### config.mk
export PLATFORM = asap7
export DESIGN_NAME = ex_muldiv_unit_flat
export DESIGN_NICKNAME = d
export VERILOG_FILES = /design/src/rtl/ex_muldiv_unit_pkg.sv /design/src/rtl/ex_muldiv_unit_if.sv /design/src/rtl/ex_muldiv_unit_step.sv /design/src/rtl/ex_muldiv_unit.sv /design/src/flat_wrapper.sv
export SDC_FILE = /design/constraint.sdc
export NUM_CORES = 1
export LEC_CHECK = 0
export ABC_AREA = 1
export BUFFER_PORTS_ARGS = -buffer_cell BUFx2_ASAP7_75t_R
export CORE_ASPECT_RATIO = 0.75
export CORE_MARGIN = 2
export CORE_UTILIZATION = 35
export CORNER = TC
export CTS_BUF_LIST = BUFx2_ASAP7_75t_R BUFx4_ASAP7_75t_R BUFx8_ASAP7_75t_R
export DETAILED_ROUTE_END_ITERATION = 6
export PLACE_DENSITY = 0.51
export RECOVER_POWER = 25
export SLEW_MARGIN = 10
export SYNTH_ARGS = -nofsm -noshare
export SYNTH_HDL_FRONTEND = slang
export SYNTH_SLANG_ARGS = --single-unit
### constraint.sdc
# times in ps, capacitances in fF
create_clock -name clk -period 586 [get_ports clk]
set_input_delay 58.6 -clock clk [delete_from_list [all_inputs] [get_ports clk]]
set_output_delay 58.6 -clock clk [all_outputs]
set_load 5 [all_outputs]
### src/rtl/ex_muldiv_unit_pkg.sv
// Shared definitions for the EX-stage iterative multiply/divide unit:
// op encodings, FSM state type and operand magnitude helper.
package ex_muldiv_unit_pkg;

    localparam int XLEN  = 32;
    localparam int CNT_W = 6;

    localparam logic [1:0] OP_MULT  = 2'b00;
    localparam logic [1:0] OP_MULTU = 2'b01;
    localparam logic [1:0] OP_DIV   = 2'b10;
    localparam logic [1:0] OP_DIVU  = 2'b11;

    typedef enum logic [1:0] {
        S_IDLE,
        S_CALC,
        S_FIX,
        S_DONE
    } state_t;

    function automatic logic [XLEN-1:0] magnitude(input logic [XLEN-1:0] v, input logic is_signed);
        return (is_signed && v[XLEN-1]) ? (~v + XLEN'(1)) : v;
    endfunction

endpackage

### src/rtl/ex_muldiv_unit_if.sv
// Pipeline-facing bundle of the multiply/divide unit: op request, squash,
// stall back-pressure and HI/LO results.
interface ex_muldiv_unit_if
    import ex_muldiv_unit_pkg::*;
#(
    parameter int XLEN = 32
);
    logic            start;
    logic [1:0]      op;
    logic [XLEN-1:0] operand_a;
    logic [XLEN-1:0] operand_b;
    logic            flush;
    logic            stall;
    logic            busy;
    logic            done;
    logic [XLEN-1:0] hi;
    logic [XLEN-1:0] lo;
    logic            div_by_zero;

    modport master (
        output start, op, operand_a, operand_b, flush,
        input  stall, busy, done, hi, lo, div_by_zero
    );

    modport slave (
        input  start, op, operand_a, operand_b, flush,
        output stall, busy, done, hi, lo, div_by_zero
    );

endinterface

### src/rtl/ex_muldiv_unit_step.sv
// One iteration of the 64-bit accumulator: shift-add for multiply,
// restoring shift-subtract for divide (remainder high, quotient low).
module ex_muldiv_step
    import ex_muldiv_unit_pkg::*;
#(
    parameter int XLEN = 32
) (
    input  logic              is_div,
    input  logic [2*XLEN-1:0] acc_in,
    input  logic [XLEN-1:0]   opnd,
    output logic [2*XLEN-1:0] acc_out
);

    logic [XLEN:0] sum;
    logic [XLEN:0] rem_sh;
    logic [XLEN:0] diff;

    always_comb begin
        sum     = {1'b0, acc_in[2*XLEN-1:XLEN]} + {1'b0, opnd};
        rem_sh  = {acc_in[2*XLEN-1:XLEN], acc_in[XLEN-1]};
        diff    = rem_sh - {1'b0, opnd};
        acc_out = '0;
        if (is_div) begin
            // remainder stays below the divisor, so a borrow shows up in the top bit
            if (!diff[XLEN])
                acc_out = {diff[XLEN-1:0], acc_in[XLEN-2:0], 1'b1};
            else
                acc_out = {rem_sh[XLEN-1:0], acc_in[XLEN-2:0], 1'b0};
        end else if (acc_in[0]) begin
            acc_out = {sum, acc_in[XLEN-1:1]};
        end else begin
            acc_out = {1'b0, acc_in[2*XLEN-1:1]};
        end
    end

endmodule

### src/rtl/ex_muldiv_unit.sv
// Iterative MULT/MULTU/DIV/DIVU unit in EX: magnitudes are iterated for
// XLEN cycles, signs are applied in FIX, and stall holds ID/EX until done.
module ex_muldiv_unit
    import ex_muldiv_unit_pkg::*;
#(
    parameter int XLEN  = 32,
    parameter int CNT_W = 6
) (
    input  logic              clk,
    input  logic              rst,
    ex_muldiv_unit_if.slave   bus
);

    state_t            state;
    state_t            state_next;
    logic [CNT_W-1:0]  cnt;
    logic [2*XLEN-1:0] acc;
    logic [2*XLEN-1:0] acc_step;
    logic [2*XLEN-1:0] fixed;
    logic [XLEN-1:0]   opnd;
    logic              is_div;
    logic              neg_res;
    logic              neg_rem;
    logic [XLEN-1:0]   hi_q;
    logic [XLEN-1:0]   lo_q;
    logic              done_q;
    logic              busy_q;
    logic              dbz_q;

    logic              accept;
    logic              dbz_hit;
    logic              op_signed;
    logic [XLEN-1:0]   mag_a;
    logic [XLEN-1:0]   mag_b;

    assign op_signed = ~bus.op[0];
    assign accept    = (state == S_IDLE) && bus.start && !bus.flush;
    assign dbz_hit   = accept && bus.op[1] && (bus.operand_b == '0);
    assign mag_a     = magnitude(bus.operand_a, op_signed);
    assign mag_b     = magnitude(bus.operand_b, op_signed);

    assign bus.stall       = bus.start && (state != S_DONE);
    assign bus.busy        = busy_q;
    assign bus.done        = done_q;
    assign bus.hi          = hi_q;
    assign bus.lo          = lo_q;
    assign bus.div_by_zero = dbz_q;

    ex_muldiv_step #(.XLEN(XLEN)) u_step (
        .is_div  (is_div),
        .acc_in  (acc),
        .opnd    (opnd),
        .acc_out (acc_step)
    );

    always_comb begin
        state_next = state;
        case (state)
            S_IDLE:  if (accept) state_next = dbz_hit ? S_DONE : S_CALC;
            S_CALC:  if (cnt == '0) state_next = S_FIX;
            S_FIX:   state_next = S_DONE;
            S_DONE:  state_next = S_IDLE;
            default: state_next = S_IDLE;
        endcase
        if (bus.flush)
            state_next = S_IDLE;
    end

    always_comb begin
        fixed = acc;
        if (is_div) begin
            fixed[2*XLEN-1:XLEN] = neg_rem ? -acc[2*XLEN-1:XLEN] : acc[2*XLEN-1:XLEN];
            fixed[XLEN-1:0]      = neg_res ? -acc[XLEN-1:0]      : acc[XLEN-1:0];
        end else if (neg_res) begin
            fixed = -acc;
        end
    end

    always_ff @(posedge clk or posedge rst) begin
        if (rst) begin
            state   <= S_IDLE;
            cnt     <= '0;
            acc     <= '0;
            opnd    <= '0;
            is_div  <= 1'b0;
            neg_res <= 1'b0;
            neg_rem <= 1'b0;
            hi_q    <= '0;
            lo_q    <= '0;
            done_q  <= 1'b0;
            busy_q  <= 1'b0;
            dbz_q   <= 1'b0;
        end else begin
            state  <= state_next;
            done_q <= (state_next == S_DONE);
            busy_q <= (state_next == S_CALC) || (state_next == S_FIX);
            if (accept) begin
                is_div  <= bus.op[1];
                neg_res <= op_signed && (bus.operand_a[XLEN-1] ^ bus.operand_b[XLEN-1]);
                neg_rem <= op_signed && bus.operand_a[XLEN-1];
                cnt     <= CNT_W'(XLEN - 1);
                dbz_q   <= dbz_hit;
                // multiplier/dividend seeds the low half; the other magnitude feeds the step
                acc     <= {{XLEN{1'b0}}, bus.op[1] ? mag_a : mag_b};
                opnd    <= bus.op[1] ? mag_b : mag_a;
                if (dbz_hit) begin
                    hi_q <= bus.operand_a;
                    lo_q <= '1;
                end
            end else if (state == S_CALC && !bus.flush) begin
                acc <= acc_step;
                cnt <= cnt - CNT_W'(1);
            end else if (state == S_FIX && !bus.flush) begin
                hi_q <= fixed[2*XLEN-1:XLEN];
                lo_q <= fixed[XLEN-1:0];
            end
        end
    end

endmodule

### src/flat_wrapper.sv
// flat-port wrapper written by rule: the top's interface ports become plain ports
module ex_muldiv_unit_flat import ex_muldiv_unit_pkg::*;
#(
    parameter int XLEN  = 32,
    parameter int CNT_W = 6
)
  (clk, rst, bus_start, bus_op, bus_operand_a, bus_operand_b, bus_flush, bus_stall, bus_busy, bus_done, bus_hi, bus_lo, bus_div_by_zero);
  ex_muldiv_unit_if #(.XLEN(XLEN)) bus_i ();
  input  logic clk;
  input  logic rst;
  input wire logic [$bits(bus_i.start)-1:0] bus_start;
  input wire logic [$bits(bus_i.op)-1:0] bus_op;
  input wire logic [$bits(bus_i.operand_a)-1:0] bus_operand_a;
  input wire logic [$bits(bus_i.operand_b)-1:0] bus_operand_b;
  input wire logic [$bits(bus_i.flush)-1:0] bus_flush;
  output wire logic [$bits(bus_i.stall)-1:0] bus_stall;
  output wire logic [$bits(bus_i.busy)-1:0] bus_busy;
  output wire logic [$bits(bus_i.done)-1:0] bus_done;
  output wire logic [$bits(bus_i.hi)-1:0] bus_hi;
  output wire logic [$bits(bus_i.lo)-1:0] bus_lo;
  output wire logic [$bits(bus_i.div_by_zero)-1:0] bus_div_by_zero;
  assign bus_i.start = bus_start;
  assign bus_i.op = bus_op;
  assign bus_i.operand_a = bus_operand_a;
  assign bus_i.operand_b = bus_operand_b;
  assign bus_i.flush = bus_flush;
  assign bus_stall = bus_i.stall;
  assign bus_busy = bus_i.busy;
  assign bus_done = bus_i.done;
  assign bus_hi = bus_i.hi;
  assign bus_lo = bus_i.lo;
  assign bus_div_by_zero = bus_i.div_by_zero;
  ex_muldiv_unit #(.XLEN(XLEN), .CNT_W(CNT_W)) u_core (.clk(clk), .rst(rst), .bus(bus_i));
endmodule
### asap7_excerpts/config.mk
# Excerpt of asap7/config.mk
# The design's config.mk overrides what is set with ?=.
export DONT_USE_CELLS          = *x1p*_ASAP7* *xp*_ASAP7*
export DONT_USE_CELLS          += SDF* ICG*
export PLACE_DENSITY ?= 0.60
export MIN_ROUTING_LAYER       ?= M2
export MIN_CLK_ROUTING_LAYER   ?= M4
export MAX_ROUTING_LAYER       ?= M7
### asap7_excerpts/tech.lef
# Excerpt of asap7/lef/asap7_tech_1x_201209.lef
LAYER M1
  TYPE ROUTING ;
  DIRECTION VERTICAL ;
  PITCH 0.036 ;
  WIDTH 0.018 ;
END M1
LAYER M2
  TYPE ROUTING ;
  DIRECTION HORIZONTAL ;
  WIDTH 0.018 ;
  PITCH 0.045 0.036 ;
END M2
LAYER M3
  TYPE ROUTING ;
  DIRECTION VERTICAL ;
  PITCH 0.036 ;
  WIDTH 0.018 ;
END M3
LAYER M4
  TYPE ROUTING ;
  DIRECTION HORIZONTAL ;
  PITCH 0.048 ;
  WIDTH 0.024 ;
END M4
LAYER M5
  TYPE ROUTING ;
  DIRECTION VERTICAL ;
  PITCH 0.048 ;
  WIDTH 0.024 ;
END M5
LAYER M6
  TYPE ROUTING ;
  DIRECTION HORIZONTAL ;
  PITCH 0.064 ;
  WIDTH 0.032 ;
END M6
LAYER M7
  TYPE ROUTING ;
  DIRECTION VERTICAL ;
  PITCH 0.064 ;
  WIDTH 0.032 ;
  TYPE ROUTING ;
  DIRECTION VERTICAL ;
END M7
# Excerpt of asap7/lef/asap7sc7p5t_28_R_1x_220121a.lef
SITE asap7sc7p5t
  CLASS CORE ;
  SIZE 0.054 BY 0.270 ;
END asap7sc7p5t
### asap7_excerpts/setRC.tcl
# Excerpt of asap7/setRC.tcl
# Resistance in kohm and capacitance in fF, per um of wire. Final timing uses extracted values instead.
set_layer_rc -layer M2 -resistance 4.62311E-02 -capacitance 1.84542E-01
set_layer_rc -layer M3 -resistance 3.63251E-02 -capacitance 1.53955E-01
set_layer_rc -layer M4 -resistance 2.03083E-02 -capacitance 1.89434E-01
set_layer_rc -layer M5 -resistance 1.93005E-02 -capacitance 1.71593E-01
set_layer_rc -layer M6 -resistance 1.18619E-02 -capacitance 1.76146E-01
set_layer_rc -layer M7 -resistance 1.25311E-02 -capacitance 1.47030E-01
set_wire_rc -signal -resistance 3.23151E-02 -capacitance 1.73323E-01
set_wire_rc -clock -resistance 5.13971E-02 -capacitance 1.44549E-01
### asap7_excerpts/cells.lib
/* Excerpt of the cell library that the flow read, with its values unchanged. Cells: for some kinds
   of gate, the type with the most instances after synthesis (run 1). Some cells of the worst setup
   path after layout (run 1) are included. Delay tables are given for some arcs of that path, cut to
   the rows and columns near its slews and loads. The other tables are samples, cut to their first
   index points. Units and nominal conditions, the same in each file, are given once. Other cells,
   attributes and tables are omitted. */
/* asap7/lib/NLDM/asap7sc7p5t_AO_RVT_TT_nldm_211120.lib.gz */
library (asap7sc7p5t_AO_RVT_TT_nldm_211120) {
  delay_model : table_lookup;
  capacitive_load_unit (1,ff);
  leakage_power_unit : "1pW";
  time_unit : "1ps";
  voltage_unit : "1V";
  nom_temperature : 25;
  nom_voltage : 0.7;
  operating_conditions (PVT_0P7V_25C) {
    process : 1;
    temperature : 25;
    voltage : 0.7;
  }
  lu_table_template (delay_template_7x7_x1) {
    variable_1 : input_net_transition;
    variable_2 : total_output_net_capacitance;
  }
  cell (AOI21x1_ASAP7_75t_R) {
    area : 0.11664;
    leakage_power () {
      value : 126.959;
    }
    pin (Y) {
      direction : output;
      function : "(!A1 * !B) + (!A2 * !B)";
      timing () {
        related_pin : "A1";
        timing_sense : negative_unate;
        timing_type : combinational;
        cell_fall (delay_template_7x7_x1) {
          index_1 ("10, 20, 40, 80");
          index_2 ("0.72, 1.44, 2.88");
          values ( \
            "9.59464, 11.6793, 15.8575", \
            "12.3065, 14.8763, 19.2206", \
            "15.9235, 19.3821, 25.0564", \
            "20.5863, 25.2465, 32.6864" \
          );
        }
      }
    }
    pin (A1) {
      direction : input;
      capacitance : 1.11252;
      rise_capacitance : 1.09883;
      fall_capacitance : 1.11252;
    }
    pin (A2) {
      direction : input;
      capacitance : 0.963289;
      rise_capacitance : 0.963289;
      fall_capacitance : 0.962465;
    }
    pin (B) {
      direction : input;
      capacitance : 1.13437;
      rise_capacitance : 1.13437;
      fall_capacitance : 1.1324;
    }
  }
}
/* asap7/lib/NLDM/asap7sc7p5t_INVBUF_RVT_TT_nldm_220122.lib.gz */
library (asap7sc7p5t_INVBUF_RVT_TT_nldm_211120) {
  lu_table_template (delay_template_7x7_x1) {
    variable_1 : input_net_transition;
    variable_2 : total_output_net_capacitance;
  }
  cell (BUFx3_ASAP7_75t_R) {
    area : 0.08748;
    pin (Y) {
      direction : output;
      function : "A";
      timing () {
        related_pin : "A";
        timing_sense : positive_unate;
        timing_type : combinational;
        cell_fall (delay_template_7x7_x1) {
          index_1 ("20, 40");
          index_2 ("23.04, 46.08");
          values ( \
            "47.1618, 72.2073", \
            "53.6814, 78.6843" \
          );
        }
      }
    }
    pin (A) {
      direction : input;
      capacitance : 0.62959;
      rise_capacitance : 0.62959;
      fall_capacitance : 0.629566;
    }
  }
  cell (INVx1_ASAP7_75t_R) {
    area : 0.04374;
    leakage_power () {
      value : 51.1588;
    }
    pin (Y) {
      direction : output;
      function : "!A";
    }
    pin (A) {
      direction : input;
      capacitance : 0.619928;
      rise_capacitance : 0.619928;
      fall_capacitance : 0.619647;
    }
  }
}
/* asap7/lib/NLDM/asap7sc7p5t_SEQ_RVT_TT_nldm_220123.lib */
library (asap7sc7p5t_SEQ_RVT_TT_nldm_220123) {
  lu_table_template (delay_template_7x7) {
    variable_1 : input_net_transition;
    variable_2 : total_output_net_capacitance;
  }
  cell (DFFASRHQNx1_ASAP7_75t_R) {
    area : 0.37908;
    pin (QN) {
      direction : output;
      function : "IQN";
      timing () {
        related_pin : "CLK";
        timing_sense : non_unate;
        timing_type : rising_edge;
        cell_rise (delay_template_7x7) {
          index_1 ("10, 20");
          index_2 ("5.76, 11.52");
          values ( \
            "80.8384, 105.117", \
            "84.197, 108.496" \
          );
        }
      }
    }
    pin (CLK) {
      direction : input;
      capacitance : 0.462899;
      rise_capacitance : 0.462899;
      fall_capacitance : 0.461096;
    }
    pin (D) {
      direction : input;
      capacitance : 0.561679;
      rise_capacitance : 0.561679;
      fall_capacitance : 0.558755;
    }
    pin (RESETN) {
      direction : input;
      capacitance : 0.73979;
      rise_capacitance : 0.73979;
      fall_capacitance : 0.737324;
    }
    pin (SETN) {
      direction : input;
      capacitance : 1.07945;
      rise_capacitance : 1.07724;
      fall_capacitance : 1.07945;
    }
    ff (IQN,IQNN) {
      clear : "!SETN";
      clocked_on : "CLK";
      next_state : "!D";
      preset : "!RESETN";
    }
  }
}
/* asap7/lib/NLDM/asap7sc7p5t_SIMPLE_RVT_TT_nldm_211120.lib.gz */
library (asap7sc7p5t_SIMPLE_RVT_TT_nldm_211120) {
  lu_table_template (delay_template_7x7_x1) {
    variable_1 : input_net_transition;
    variable_2 : total_output_net_capacitance;
  }
  power_lut_template (power_template_7x7_x1) {
    variable_1 : input_transition_time;
    variable_2 : total_output_net_capacitance;
  }
  cell (NAND2x1_ASAP7_75t_R) {
    area : 0.08748;
    leakage_power () {
      value : 91.2355;
    }
    pin (Y) {
      direction : output;
      function : "(!A) + (!B)";
      timing () {
        related_pin : "A";
        timing_sense : negative_unate;
        timing_type : combinational;
        cell_fall (delay_template_7x7_x1) {
          index_1 ("20, 40, 80");
          index_2 ("1.44, 2.88");
          values ( \
            "13.1409, 17.5877", \
            "16.3091, 21.5071", \
            "20.5129, 27.1652" \
          );
        }
      }
      internal_power () {
        related_pin : "B";
        rise_power (power_template_7x7_x1) {
          index_1 ("5, 10, 20");
          index_2 ("0.72, 1.44, 2.88");
          values ( \
            "0.193895, 0.201608, 0.207855", \
            "0.186267, 0.19231, 0.1993", \
            "0.178721, 0.183319, 0.190284" \
          );
        }
      }
    }
    pin (A) {
      direction : input;
      capacitance : 0.990183;
      rise_capacitance : 0.990183;
      fall_capacitance : 0.953971;
    }
    pin (B) {
      direction : input;
      capacitance : 0.990331;
      rise_capacitance : 0.988843;
      fall_capacitance : 0.990331;
    }
  }
  cell (NOR2x1_ASAP7_75t_R) {
    area : 0.08748;
    pin (Y) {
      direction : output;
      function : "(!A * !B)";
      timing () {
        related_pin : "B";
        timing_sense : negative_unate;
        timing_type : combinational;
        cell_rise (delay_template_7x7_x1) {
          index_1 ("40, 80");
          index_2 ("1.44, 2.88, 5.76");
          values ( \
            "20.4139, 27.8606, 39.4473", \
            "26.358, 36.3008, 51.8688" \
          );
        }
      }
    }
    pin (A) {
      direction : input;
      capacitance : 1.00136;
      rise_capacitance : 0.963743;
      fall_capacitance : 1.00136;
    }
    pin (B) {
      direction : input;
      capacitance : 1.01718;
      rise_capacitance : 1.01718;
      fall_capacitance : 1.01471;
    }
  }
}
=== Cells and area after synthesis (run 1), for the excerpt's cell types ===
{| class="wikitable"
|+ Cells by type
! library cell !! count !! area (um^2)
|-
| NAND2x1 || 434 || 37.966
|-
| INVx1 || 367 || 16.053
|-
| AOI21x1 || 291 || 33.942
|-
| NOR2x1 || 285 || 24.932
|-
| DFFASRHQNx1 || 174 || 65.960
|-
| BUFx3 || 19 || 1.662
|-
| types not in the excerpt (35) || 1227 || 138.962
|-
| total || 2797 || 319.477
|}

=== Slew, load and delay along the final worst setup path (run 1) ===
Extracted parasitics: loads include the wires, and delays are computed at the effective capacitance, not at the whole load.

* Path type: reg2reg
* Clock arrival at the launching flip-flop: 70.8 ps

{| class="wikitable"
|+ Arcs
! library cell !! pins !! edges !! input wire delay (ps) !! input transition (ps) !! load (fF) !! arc delay (ps) !! output arrival (ps)
|-
| DFFASRHQNx1 || CLK to QN || rise to rise || 0.0 || 18.2 || 6.23 || 85.3 || 156.1
|-
| INVx1 || A to Y || rise to fall || 0.5 || 68.8 || 5.49 || 42.3 || 198.9
|-
| NOR2x1 || B to Y || fall to rise || 0.7 || 52.4 || 2.70 || 29.3 || 228.9
|-
| FAx1 || CI to CON || rise to fall || 0.3 || 37.2 || 2.09 || 32.6 || 261.8
|-
| INVx1 || A to Y || fall to rise || 0.1 || 57.7 || 1.55 || 24.6 || 286.5
|-
| NOR2x1 || A to Y || rise to fall || 0.1 || 28.4 || 2.28 || 21.8 || 308.4
|-
| OAI21x1 || A2 to Y || fall to rise || 0.2 || 24.4 || 2.36 || 21.8 || 330.4
|-
| OAI21x1 || A2 to Y || rise to fall || 0.2 || 29.5 || 5.11 || 25.9 || 356.5
|-
| NAND2x1 || B to Y || fall to rise || 1.3 || 41.7 || 1.15 || 20.9 || 378.8
|-
| AOI21x1 || A2 to Y || rise to fall || 0.1 || 22.2 || 2.15 || 15.9 || 394.8
|-
| OAI21x1 || A2 to Y || fall to rise || 0.2 || 20.3 || 2.06 || 19.6 || 414.6
|-
| NAND2x1 || A to Y || rise to fall || 0.3 || 30.6 || 1.54 || 15.1 || 429.9
|-
| BUFx3 || A to Y || fall to fall || 0.1 || 20.9 || 29.67 || 44.6 || 474.7
|-
| NAND2x1 || A to Y || fall to rise || 19.1 || 98.3 || 1.44 || 37.8 || 531.6
|-
| AOI21x1 || A1 to Y || rise to fall || 0.2 || 38.7 || 1.03 || 17.1 || 549.0
|-
| OAI21x1 || A2 to Y || fall to rise || 0.1 || 18.5 || 0.63 || 13.4 || 562.5
|}

* Arrival: 562.5 ps
* Data required time: 634.9 ps
* Setup slack: 72.4 ps

==> summary.md, run 1 <==
| Metric | Value |
|---|---|
| Antenna viol nets, final | `0` |
| Slowest stage delay, CP | `85 ps` |
| Critical path class | `flip-flop to flip-flop` |
| Top-Level Pins | `138` |
| Commonest cells after routing, fill and taps aside | `NAND2x1 (434), INVx1 (364), AOI21x1 (291), NOR2x1 (285), OAI21x1 (247)` |
| Slowest CP cell | `DFFASRHQNx1` |
| Final wirelength | `10400 um` |
| DRT iter0 DRCs | `491` |
| Startpoint types | `flip-flop` |
| Power consumption | `4560 uW` |
| Initial Utilization | `35.4%` |
| Peak VDD IR | `0.00525 V` |
| Avg WL per Cell | `3.16 um` |
| Setup Skew | `6.96 ps` |
| Min Clock Period, post-route | `514 ps` |
| Slew HR | `-113%` |
| P&R area growth vs syn | `6.70%` |
| RSZ-0062 raised after global routing | `no` |
| Die area | `0.00117 mm^2` |
| Final Hold Vio Count | `0` |
| Final WS setup | `72.4 ps` |
| Period utilisation layout | `87.6%` |
| Post-synthesis cell count | `2797` |
| Most frequent CP cell | `OAI21x1` |
| Largest cells by area after synthesis | `DFFASRHQNx1 (21%), NAND2x1 (12%), AOI21x1 (11%)` |
| Total of max-cap violations | `1` |
| Fill cell count | `4693` |
| Die Width | `38.9 um` |
| Post-synth cell types | `41` |
| Worst Tran Pin Value | `683 ps` |
| Main flop type after synthesis | `DFFASRHQNx1` |
| Pwr Density | `13400 mW/mm^2` |
| Via count of the routed design | `26300` |
| Outcome | `complete, but fails checks` |
| Nets | `3090` |
| CTS tree | `done` |
| First-pass GRT wire length | `14600 um` |
| Via density per instance | `8.05` |
| Non-Filler Instances | `3271` |
| Post-synth top area cell | `DFFASRHQNx1` |
| Worst Hold Class | `primary input to flip-flop` |
| Share of the synthesized area in the top cell type | `20.6%` |
| Post-DP HPWL | `8460 um` |
| Largest net degree at the start of global routing | `72` |
| Pleak | `0.240 uW` |
| Port Buffer Count | `137` |
| Required @ worst endpoint | `635 ps` |
| Setup_tns | `0 ps` |
| Core outline area | `903 um^2` |
| Failing checks | `max-capacitance violations, max-slew violations` |
| Warnings from Yosys | `1` |
| CTS Buf Count | `17` |
| Bufs and invs on worst path | `3` |
| Diode count | `0` |
| Avg Cell Area, Syn | `0.114 um^2` |
| H-tree levels | `4` |
| Row count | `96` |
| Crit-path max FO | `24` |
| Clk pin slew, worst setup/hold paths | `19 ps` |
| Final setup viols | `0` |
| Final GP Congestion | `0.644` |
| Clk sink count | `174` |
| Share of cells above drive strength 1 | `22.3%` |
| Sequence of cells on the critical path | `INVx1 -> NOR2x1 -> FAx1 -> INVx1 -> NOR2x1 -> OAI21x1 -> OAI21x1 -> NAND2x1 -> AOI21x1 -> OAI21x1 -> NAND2x1 -> BUFx3 -> NAND2x1 -> AOI21x1 -> OAI21x1` |
| Dpl cells | `3239` |
| Synthesized flop and latch total | `174` |
| Commonest non-fill, non-tap cell in the layout | `NAND2x1` |
| GR Util All Layers | `10.3%` |
| Placed cell area | `337 um^2` |
| Clock Latency Late Sink | `74 ps` |
| Pins over their slew limit | `140` |
| Design area | `341 um^2` |
| Top delay family on crit path | `simple AND/OR/NAND/NOR gates` |
| Achievable Freq | `1.95 GHz` |
| Sequential Area | `66.0 um^2` |
| Async set or reset register ratio after synthesis | `100%` |
| Post-CTS Resized | `0` |
| Router iterations before antenna repair | `5` |
| Post-Place Worst Slack | `90.1 ps` |
| Clock Tree Buf Depth | `2` |
| Arr. time, crit path | `563 ps` |
| Number of global-route vias before repair | `22500` |
| Drt drc | `0` |
| Total congestion overflow | `0` |
| Area of the multi-input gates | `225 um^2` |
| Die height | `30.2 um` |
| Crit path capture type | `flip-flop` |
| Synthesized area | `319 um^2` |
| Root buffer cell | `BUFx8` |
| Post-synthesis sequential area ratio | `20.6%` |
==> area by class of cell <==
type                       count  area share [%]
inverter                     372            4.81
clock inverter                14           0.398
clock buffer                  17           0.873
timing repair buffer         188            4.37
sequential                   174            19.3
multi-input combinational   2091            65.9
tap                          241            2.06
tie                          174            2.23
==> final timing paths <==
path | cells after the start | from | to | slack [ps]
setup / recovery | 15 | u_core.acc[31] | u_core.acc[61] | 72
hold / removal | 2 | bus_operand_b[0] | u_core.opnd[0] | 16
setup reg to reg | 15 | u_core.acc[31] | u_core.acc[61] | 72
hold reg to reg | 1 | u_core.bus.div_by_zero | u_core.bus.div_by_zero | 58
max in group asynchronous | 4 | rst | u_core.acc[41] | 87
min in group asynchronous | 3 | rst | u_core.bus.lo[27] | 166
==> sequential cells by signal, indices dropped and copies added, names as in the netlist <==
register	count
u_core.acc	64
u_core.bus.busy	1
u_core.bus.div_by_zero	1
u_core.bus.done	1
u_core.bus.hi	32
u_core.bus.lo	32
u_core.cnt	6
u_core.is_div	1
u_core.neg_rem	1
u_core.neg_res	1
u_core.opnd	32
u_core.state	2
==> layer usage <==
layer | vias up | part of all wire [%] | wire [um] | global-route usage, %
M7 | - | 0 | 0 | 0
M6 | 0 | 0.019 | 2 | 0
M5 | 2 | 1.9 | 196 | 1.40
M4 | 170 | 15 | 1500 | 5.35
M3 | 1970 | 40 | 4170 | 17.2
M2 | 14900 | 43 | 4490 | 26.9
M1 | 9344 | - | - | -
==> cells in the mapped netlist, types with 2 or more instances <==
| cell | n |
|---|---|
| FAx1 | 2 |
| AND3x1 | 63 |
| BUFx4 | 4 |
| BUFx3 | 19 |
| BUFx2 | 128 |
| AOI22x1 | 19 |
| BUFx4f | 4 |
| NOR2x1 | 285 |
| OR2x2 | 16 |
| INVx1 | 367 |
| OR4x1 | 8 |
| AO21x1 | 133 |
| INVx2 | 5 |
| AND4x1 | 18 |
| OA22x2 | 8 |
| NOR3x2 | 2 |
| AO22x1 | 6 |
| DFFASRHQNx1 | 174 |
| OAI21x1 | 247 |
| BUFx6f | 4 |
| AND2x2 | 110 |
| AO221x1 | 47 |
| NAND3x1 | 37 |
| NOR3x1 | 8 |
| XOR2x2 | 145 |
| XNOR2x2 | 54 |
| OR3x1 | 37 |
| OA211x2 | 10 |
| AOI21x1 | 291 |
| NAND2x2 | 3 |
| MAJx2 | 5 |
| NAND2x1 | 434 |
| OA21x2 | 95 |
| OR5x1 | 2 |
==> cell families after synthesis <==
family / share of synthesized area (%)
AO/OA/AOI/OAI: 30.5
AND/OR/NAND/NOR: 29.5
other: 0.0137
adder cells (fa/ha/maj): 0.333
buffers and inverters: 9.01
flip-flops: 20.6
XOR/XNOR: 9.99
==> what timing repair did <==
| action | in CTS | in global routing |
|---|---|---|
| hold buffers | 0 | 1 |
| setup buffers | 0 | 0 |
| endpoints found under the hold margin | 0 | 1 |
==> power by group <==
| group | switching [uW] | internal, uW |
|---|---|---|
| combinational | 2140 | 1360 |
| sequential | 241 | 554 |
| clock | 149 | 109 |
==> through the flow <==
stage          hold WS, ps  utilization [%]
2_1_floorplan         54.9                -
3_3_place_gp          58.0             37.3
3_5_place_dp          57.3             37.3
4_1_cts               10.2             37.8
5_1_grt               10.1             37.8
6_report              15.6             37.8
Note: power is estimated with default switching activity, not from simulation.
==> run 2, diff against run 1 <==
--- a/config.mk
+++ b/config.mk
@@ -11,8 +11,9 @@
 export CORE_MARGIN = 2
 export CORE_UTILIZATION = 35
 export CORNER = TC
-export CTS_BUF_LIST = BUFx2_ASAP7_75t_R BUFx4_ASAP7_75t_R BUFx8_ASAP7_75t_R
+export CTS_BUF_LIST = BUFx2_ASAP7_75t_R
 export DETAILED_ROUTE_END_ITERATION = 6
+export MAX_ROUTING_LAYER = M5
 export PLACE_DENSITY = 0.51
 export RECOVER_POWER = 25
 export SLEW_MARGIN = 10
==> constraint.sdc (replaced) <==
# times in ps, capacitances in fF
create_clock -name clk -period 590 [get_ports clk]
set_input_delay 59 -clock clk [delete_from_list [all_inputs] [get_ports clk]]
set_output_delay 59 -clock clk [all_outputs]
set_load 5 [all_outputs]
==> run 2 against run 1 <==
Against the previous run:
- first-iteration DRC count rose by 6.7%
- the run still ends with max-capacitance violations, max-slew violations unresolved
- critical endpoint is now u_core.acc[60]
- combinational power barely moved
- largest power group unchanged
- routed wire length rose by 0.68%
- global-route usage rose by 3.2 points
- non-clock buffer count rose by 122
- register-to-register slack got worse by 20 ps
- critical path depth did not move
- sequential share of layout area fell by 0.50 points
- hold slack got worse by 5.9 ps
- sequential power barely moved
==> summary.md, run 2 (synthesis results as in run 1) <==
| Metric | Value |
|---|---|
| P&R area growth vs syn | `9.51%` |
| Post-Place Worst Slack | `84.9 ps` |
| Commonest cells after routing, fill and taps aside | `NAND2x1 (434), INVx1 (364), AOI21x1 (291), NOR2x1 (285), BUFx2 (278)` |
| Worst Hold Class | `primary input to flip-flop` |
| Pins over their slew limit | `68` |
| Post-DP HPWL | `8460 um` |
| Core outline area | `903 um^2` |
| Post-CTS Setup Bufs | `0` |
| Root buffer cell | `BUFx2` |
| Required @ worst endpoint | `674 ps` |
| Clk pin slew, worst setup/hold paths | `60 ps` |
| Period utilisation layout | `91.1%` |
| Setup_tns | `0 ps` |
| Outcome | `complete, but fails checks` |
| Final GP Congestion | `0.722` |
| Clk pwr share | `4.8%` |
| Peak VDD IR | `0.00491 V` |
| Row count | `96` |
| FF-to-FF path depth | `15` |
| Final wirelength | `10400 um` |
| GR Util All Layers | `13.6%` |
| Total of max-cap violations | `1` |
| Worst setup path startpoint | `u_core.acc[31]` |
| Slowest stage delay, CP | `103 ps` |
| Most frequent CP cell | `OAI21x1` |
| CTS Buf Count | `17` |
| Final Hold Vio Count | `0` |
| Via density per instance | `7.88` |
| Cell internal pwr | `1970 uW` |
| Min Clock Period, post-route | `538 ps` |
| R2r endpoint | `u_core.acc[60]` |
| CTS Hold Bufs | `94` |
| Nets | `3212` |
| Initial Utilization | `35.4%` |
| Clock Tree Buf Depth | `2` |
| Pleak | `0.246 uW` |
| Avg WL per Cell | `3.07 um` |
| Antenna viol nets, final | `0` |
| Bufs and invs on worst path | `3` |
| Commonest non-fill, non-tap cell in the layout | `NAND2x1` |
| Sequential power share | `17.6%` |
| Die Width | `38.9 um` |
| Clk sink count | `174` |
| Setup Skew | `11.3 ps` |
| RSZ-0062 raised after global routing | `no` |
| Startpoint types | `flip-flop` |
| R2r startpoint | `u_core.acc[31]` |
| Crit-path max FO | `23` |
| Fill cell count | `4709` |
| Top-Level Pins | `138` |
| Router iterations before antenna repair | `4` |
| Achievable Freq | `1.86 GHz` |
| Slew HR | `-104%` |
| Largest net degree at the start of global routing | `68` |
| Top delay family on crit path | `simple AND/OR/NAND/NOR gates` |
| Arr. time, crit path | `622 ps` |
| Diode count | `0` |
| CTS tree | `done` |
| Slowest CP cell | `DFFASRHQNx1` |
| Total congestion overflow | `0` |
| Switching Share | `56.2%` |
| Post-CTS Resized | `0` |
| Most flops, register | `u_core.acc` |
| Drt drc | `0` |
| Worst Tran Pin Value | `653 ps` |
| Pwr Density | `12900 mW/mm^2` |
| Number of global-route vias before repair | `22900` |
| Port Buffer Count | `137` |
| Crit path capture type | `flip-flop` |
| WP depth | `15` |
| Final setup viols | `0` |
| Critical path class | `flip-flop to flip-flop` |
| Largest register FFs | `64` |
| Power consumption | `4510 uW` |
| Net Sw Power | `2530 uW` |
| Slack of the worst reg-to-reg path | `52 ps` |
| Die area | `0.00117 mm^2` |
| DRT iter0 DRCs | `524` |
| Share of cells above drive strength 1 | `25.4%` |
| First-pass GRT wire length | `14800 um` |
| Critical Path Sink | `u_core.acc[60]` |
| Failing checks | `max-capacitance violations, max-slew violations` |
| Clock Latency Late Sink | `110 ps` |
| Die height | `30.2 um` |
| Comb pwr share | `77.6%` |
| Via count of the routed design | `26700` |
| Sequence of cells on the critical path | `INVx1 -> NOR2x1 -> FAx1 -> INVx1 -> NOR2x1 -> OAI21x1 -> OAI21x1 -> NAND2x1 -> AOI21x1 -> OAI21x1 -> NAND2x1 -> BUFx3 -> NAND2x1 -> AOI21x1 -> OAI21x1` |
| H-tree levels | `4` |
| Final WS setup | `52.3 ps` |
[run 2: metrics by stage]
stage	hold slack [ps]	utilization, %	area [um^2]	instances
3_5_place_dp	59.9	37.3	337	3240
4_1_cts	0.119	38.5	348	3366
5_1_grt	0.00215	38.8	350	3394
2_1_floorplan	54.9	-	327	2970
3_3_place_gp	59.7	37.3	337	3240
6_report	9.73	38.8	350	3394
[run 2: power groups by stage]
| stage | clock (uW) | combinational (uW) | sequential [uW] |
|---|---|---|---|
| finish | 215 | 3500 | 796 |
| detailed placement | 0 | 3430 | 806 |
| floorplan | 0 | 3080 | 651 |
| global route | 229 | 3640 | 808 |
| CTS | 218 | 3470 | 793 |
| global placement | 0 | 3420 | 805 |
[run 2: worst reg2reg max path, stage by stage, from the launching register on]
cell and delay (ps):
DFFASRHQNx1 103, INVx1 48, NOR2x1 31, FAx1 33
INVx1 25, NOR2x1 22, OAI21x1 22, OAI21x1 26
NAND2x1 21, AOI21x1 16, OAI21x1 20, NAND2x1 16
BUFx3 45, NAND2x1 55, AOI21x1 17, OAI21x1 13
[run 2: how the worst min path moves through the flow]
stage	start	to	slack (ps)	depth (start not counted)
global placement	u_core.bus.div_by_zero	u_core.bus.div_by_zero	60	1
floorplan	u_core.bus.div_by_zero	u_core.bus.div_by_zero	55	1
finish	bus_operand_a[6]	u_core.bus.hi[6]	10	5
CTS	bus_operand_b[20]	u_core.opnd[20]	0.1	5
detailed placement	u_core.bus.div_by_zero	u_core.bus.div_by_zero	60	1
global route	bus_operand_b[3]	u_core.opnd[3]	0.002	4
[run 2: area by class of cell]
class                   instances  area (um^2)  share of cell area [%]
clock inverters                15         3.22                   0.921
flip-flops and latches        174         66.0                    18.9
well taps                     241         7.03                    2.01
clock buffers                  17         1.24                   0.354
repair buffers                310         23.7                    6.78
multi-input cells            2091          225                    64.2
inverters                     372         16.4                    4.68
tie cells                     174         7.61                    2.18
[run 2: routing by layer]
| metal | wire length [um] | part of all wire (%) | global-route usage, % |
|---|---|---|---|
| M2 | 4570 | 44 | 27.6 |
| M3 | 4270 | 41 | 17.5 |
| M4 | 1450 | 14 | 4.79 |
| M5 | 144 | 1.4 | 1.20 |
| M6 | 0 | 0 | - |
| M7 | 0 | 0 | - |
==> run 3, diff against run 2 <==
--- a/config.mk
+++ b/config.mk
@@ -6,15 +6,15 @@
 export NUM_CORES = 1
 export LEC_CHECK = 0
 export ABC_AREA = 1
-export BUFFER_PORTS_ARGS = -buffer_cell BUFx2_ASAP7_75t_R
 export CORE_ASPECT_RATIO = 0.75
 export CORE_MARGIN = 2
 export CORE_UTILIZATION = 35
 export CORNER = TC
 export CTS_BUF_LIST = BUFx2_ASAP7_75t_R
 export DETAILED_ROUTE_END_ITERATION = 6
+export DONT_BUFFER_PORTS = 1
 export MAX_ROUTING_LAYER = M5
-export PLACE_DENSITY = 0.51
+export PLACE_DENSITY = 0.49
 export RECOVER_POWER = 25
 export SLEW_MARGIN = 10
 export SYNTH_ARGS = -nofsm -noshare
==> run 3 against run 2 <==
Against the previous run:
- the run ends with max-slew violations unresolved
- largest cell class unchanged
- final cell count shrank 0.94%
- hold slack better by 4.8 ps
- clock-buffer cell count increased by 1
- clock power decreased by 14%
- utilization decreased by 0.42 points
- routed wire length grew 3.1%
- sequential power down 0.9%
- fmax rose by 5.2%
- global-route usage increased by 0.40 points
- largest power group unchanged
==> summary.md, run 3 (synthesis results as in run 1) <==
| Metric | Value |
|---|---|
| Row count | `96` |
| Final Hold Vio Count | `0` |
| Arr. time, crit path | `592 ps` |
| Comb pwr share | `78.2%` |
| Slew HR | `-2.62%` |
| Die Width | `38.9 um` |
| Most frequent CP cell | `OAI21x1` |
| M4 wire len | `1500 um` |
| First-pass GRT wire length | `15100 um` |
| P&R area growth vs syn | `8.31%` |
| Sequence of cells on the critical path | `INVx1 -> NOR2x1 -> FAx1 -> INVx1 -> NOR2x1 -> OAI21x1 -> OAI21x1 -> NAND2x1 -> AOI21x1 -> OAI21x1 -> NAND2x1 -> BUFx3 -> NAND2x1 -> AOI21x1 -> OAI21x1` |
| Fill cell count | `4749` |
| Achievable Freq | `1.96 GHz` |
| Pwr Density | `12900 mW/mm^2` |
| Switching Share | `56.3%` |
| Post-Place Worst Slack | `101 ps` |
| Final GP Congestion | `0.704` |
| Total congestion overflow | `0` |
| DRT iter0 DRCs | `507` |
| Via density per instance | `8.03` |
| Commonest cells after routing, fill and taps aside | `NAND2x1 (434), INVx1 (364), AOI21x1 (291), NOR2x1 (285), OAI21x1 (247)` |
| Clock Latency Late Sink | `106 ps` |
| Crit path capture type | `flip-flop` |
| Required @ worst endpoint | `670 ps` |
| Worst Hold Class | `primary input to flip-flop` |
| Die height | `30.2 um` |
| CTS tree | `done` |
| Design area | `346 um^2` |
| Period utilisation layout | `86.6%` |
| Clk pin slew, worst setup/hold paths | `53 ps` |
| Port Buffer Count | `0` |
| Min Clock Period, post-route | `511 ps` |
| Number of global-route vias before repair | `22700` |
| Share of cells above drive strength 1 | `24.6%` |
| Pleak | `0.244 uW` |
| R2r endpoint | `u_core.acc[61]` |
| Largest net degree at the start of global routing | `71` |
| Final WS setup | `78.9 ps` |
| Worst Tran Pin Value | `328 ps` |
| Crit-path max FO | `23` |
| Die area | `0.00117 mm^2` |
| Failing checks | `max-slew violations` |
| Setup Skew | `12.0 ps` |
| Placed cell area | `327 um^2` |
| Hold slack | `14.5 ps` |
| Bufs and invs on worst path | `3` |
| Drt drc | `0` |
| Nets | `3180` |
| M3 WL | `4500 um` |
| Peak VDD IR | `0.00612 V` |
| RSZ-0062 raised after global routing | `no` |
| CTS Buf Count | `17` |
| H-tree levels | `4` |
| Avg WL per Cell | `3.20 um` |
| Most flops, register | `u_core.acc` |
| Critical Path Sink | `u_core.acc[61]` |
| Slowest CP cell | `DFFASRHQNx1` |
| Critical path class | `flip-flop to flip-flop` |
| Net Sw Power | `2510 uW` |
| R2r startpoint | `u_core.acc[31]` |
| Clk pwr share | `4.1%` |
| DRT M2 WL | `4600 um` |
| Pins over their slew limit | `71` |
| Router iterations before antenna repair | `5` |
| GR Util All Layers | `14.0%` |
| Grt M3 use | `18.5%` |
| Commonest non-fill, non-tap cell in the layout | `NAND2x1` |
| Slowest stage delay, CP | `96 ps` |
| Worst setup path startpoint | `u_core.acc[31]` |
| FF-to-FF path depth | `15` |
| Root buffer cell | `BUFx2` |
| Slack of the worst reg-to-reg path | `79 ps` |
| Diode count | `0` |
| Initial Utilization | `35.4%` |
| Via count of the routed design | `27000` |
| Final wirelength | `10700 um` |
| Total of max-cap violations | `0` |
| Post-DP HPWL | `8510 um` |
| Largest register FFs | `64` |
| Setup_tns | `0 ps` |
| Core outline area | `903 um^2` |
| GR Layer Usage M4 | `5.00%` |
| Sequential power share | `17.7%` |
| Final setup viols | `0` |
| Hold Crit Start | `bus_operand_b[11]` |
| Clk sink count | `174` |
| WP depth | `15` |
| Cell internal pwr | `1940 uW` |
| Antenna viol nets, final | `0` |
| GR Layer Usage M2 | `27.9%` |
| Post-layout util | `38.3%` |
| Top-Level Pins | `138` |
| Post-CTS Resized | `0` |
| Startpoint types | `flip-flop` |
| Top delay family on crit path | `simple AND/OR/NAND/NOR gates` |
| Clock Tree Buf Depth | `2` |
| Busiest grt layer | `M2` |
| Outcome | `complete, but fails checks` |
run 3: worst register-to-register path, stage by stage (launching register included):
cell and delay, ps:
DFFASRHQNx1 96, INVx1 41, NOR2x1 29, FAx1 32, INVx1 24, NOR2x1 21, OAI21x1 21, OAI21x1 25
NAND2x1 22, AOI21x1 16, OAI21x1 19, NAND2x1 15, BUFx3 45, NAND2x1 51, AOI21x1 17, OAI21x1 13
run 3: worst min-delay path by stage:
stage                                        end  slack, ps  cells past startpoint
after global routing              u_core.acc[22]        0.2                      5
after detailed placement  u_core.bus.div_by_zero         59                      1
final                            u_core.opnd[13]         14                      4
after floorplan           u_core.bus.div_by_zero         55                      1
after global placement    u_core.bus.div_by_zero         58                      1
after CTS                         u_core.acc[23]       0.03                      5
run 3: layer usage:
| layer | share of wire, % | up-vias |
|---|---|---|
| M1 | - | 9525 |
| M2 | 43 | 15300 |
| M3 | 42 | 2036 |
| M4 | 14 | 139 |
| M5 | 1.4 | 0 |
| M6 | 0 | 0 |
| M7 | 0 | - |
run 3: power groups by stage:
stage	clock (uW)	combinational [uW]	sequential, uW
after floorplan	0	3080	651
final	184	3480	789
after global routing	197	3620	803
after CTS	185	3450	789
after global placement	0	3360	799
after detailed placement	0	3370	801
run 3: cell type report:
type | instances | area, um^2 | share of cell area [%]
tap | 241 | 7.03 | 2.03
tie | 174 | 7.61 | 2.20
clock buffer | 18 | 1.31 | 0.379
clock inverter | 14 | 1.22 | 0.354
sequential | 174 | 66.0 | 19.1
inverter | 372 | 16.4 | 4.74
multi-input combinational | 2091 | 225 | 64.9
timing repair buffer | 278 | 21.8 | 6.30
run 3: repair_timing:
item                      CTS  global route
hold buffers              193            33
setup buffers               0             0
hold endpoints to repair  146            42
run 3: per-stage QoR:
| step | std cells | total power, uW |
|---|---|---|
| 2_1_floorplan | 2970 | 3740 |
| 3_3_place_gp | 3103 | 4160 |
| 3_5_place_dp | 3103 | 4170 |
| 4_1_cts | 3328 | 4420 |
| 5_1_grt | 3362 | 4620 |
| 6_report | 3362 | 4450 |
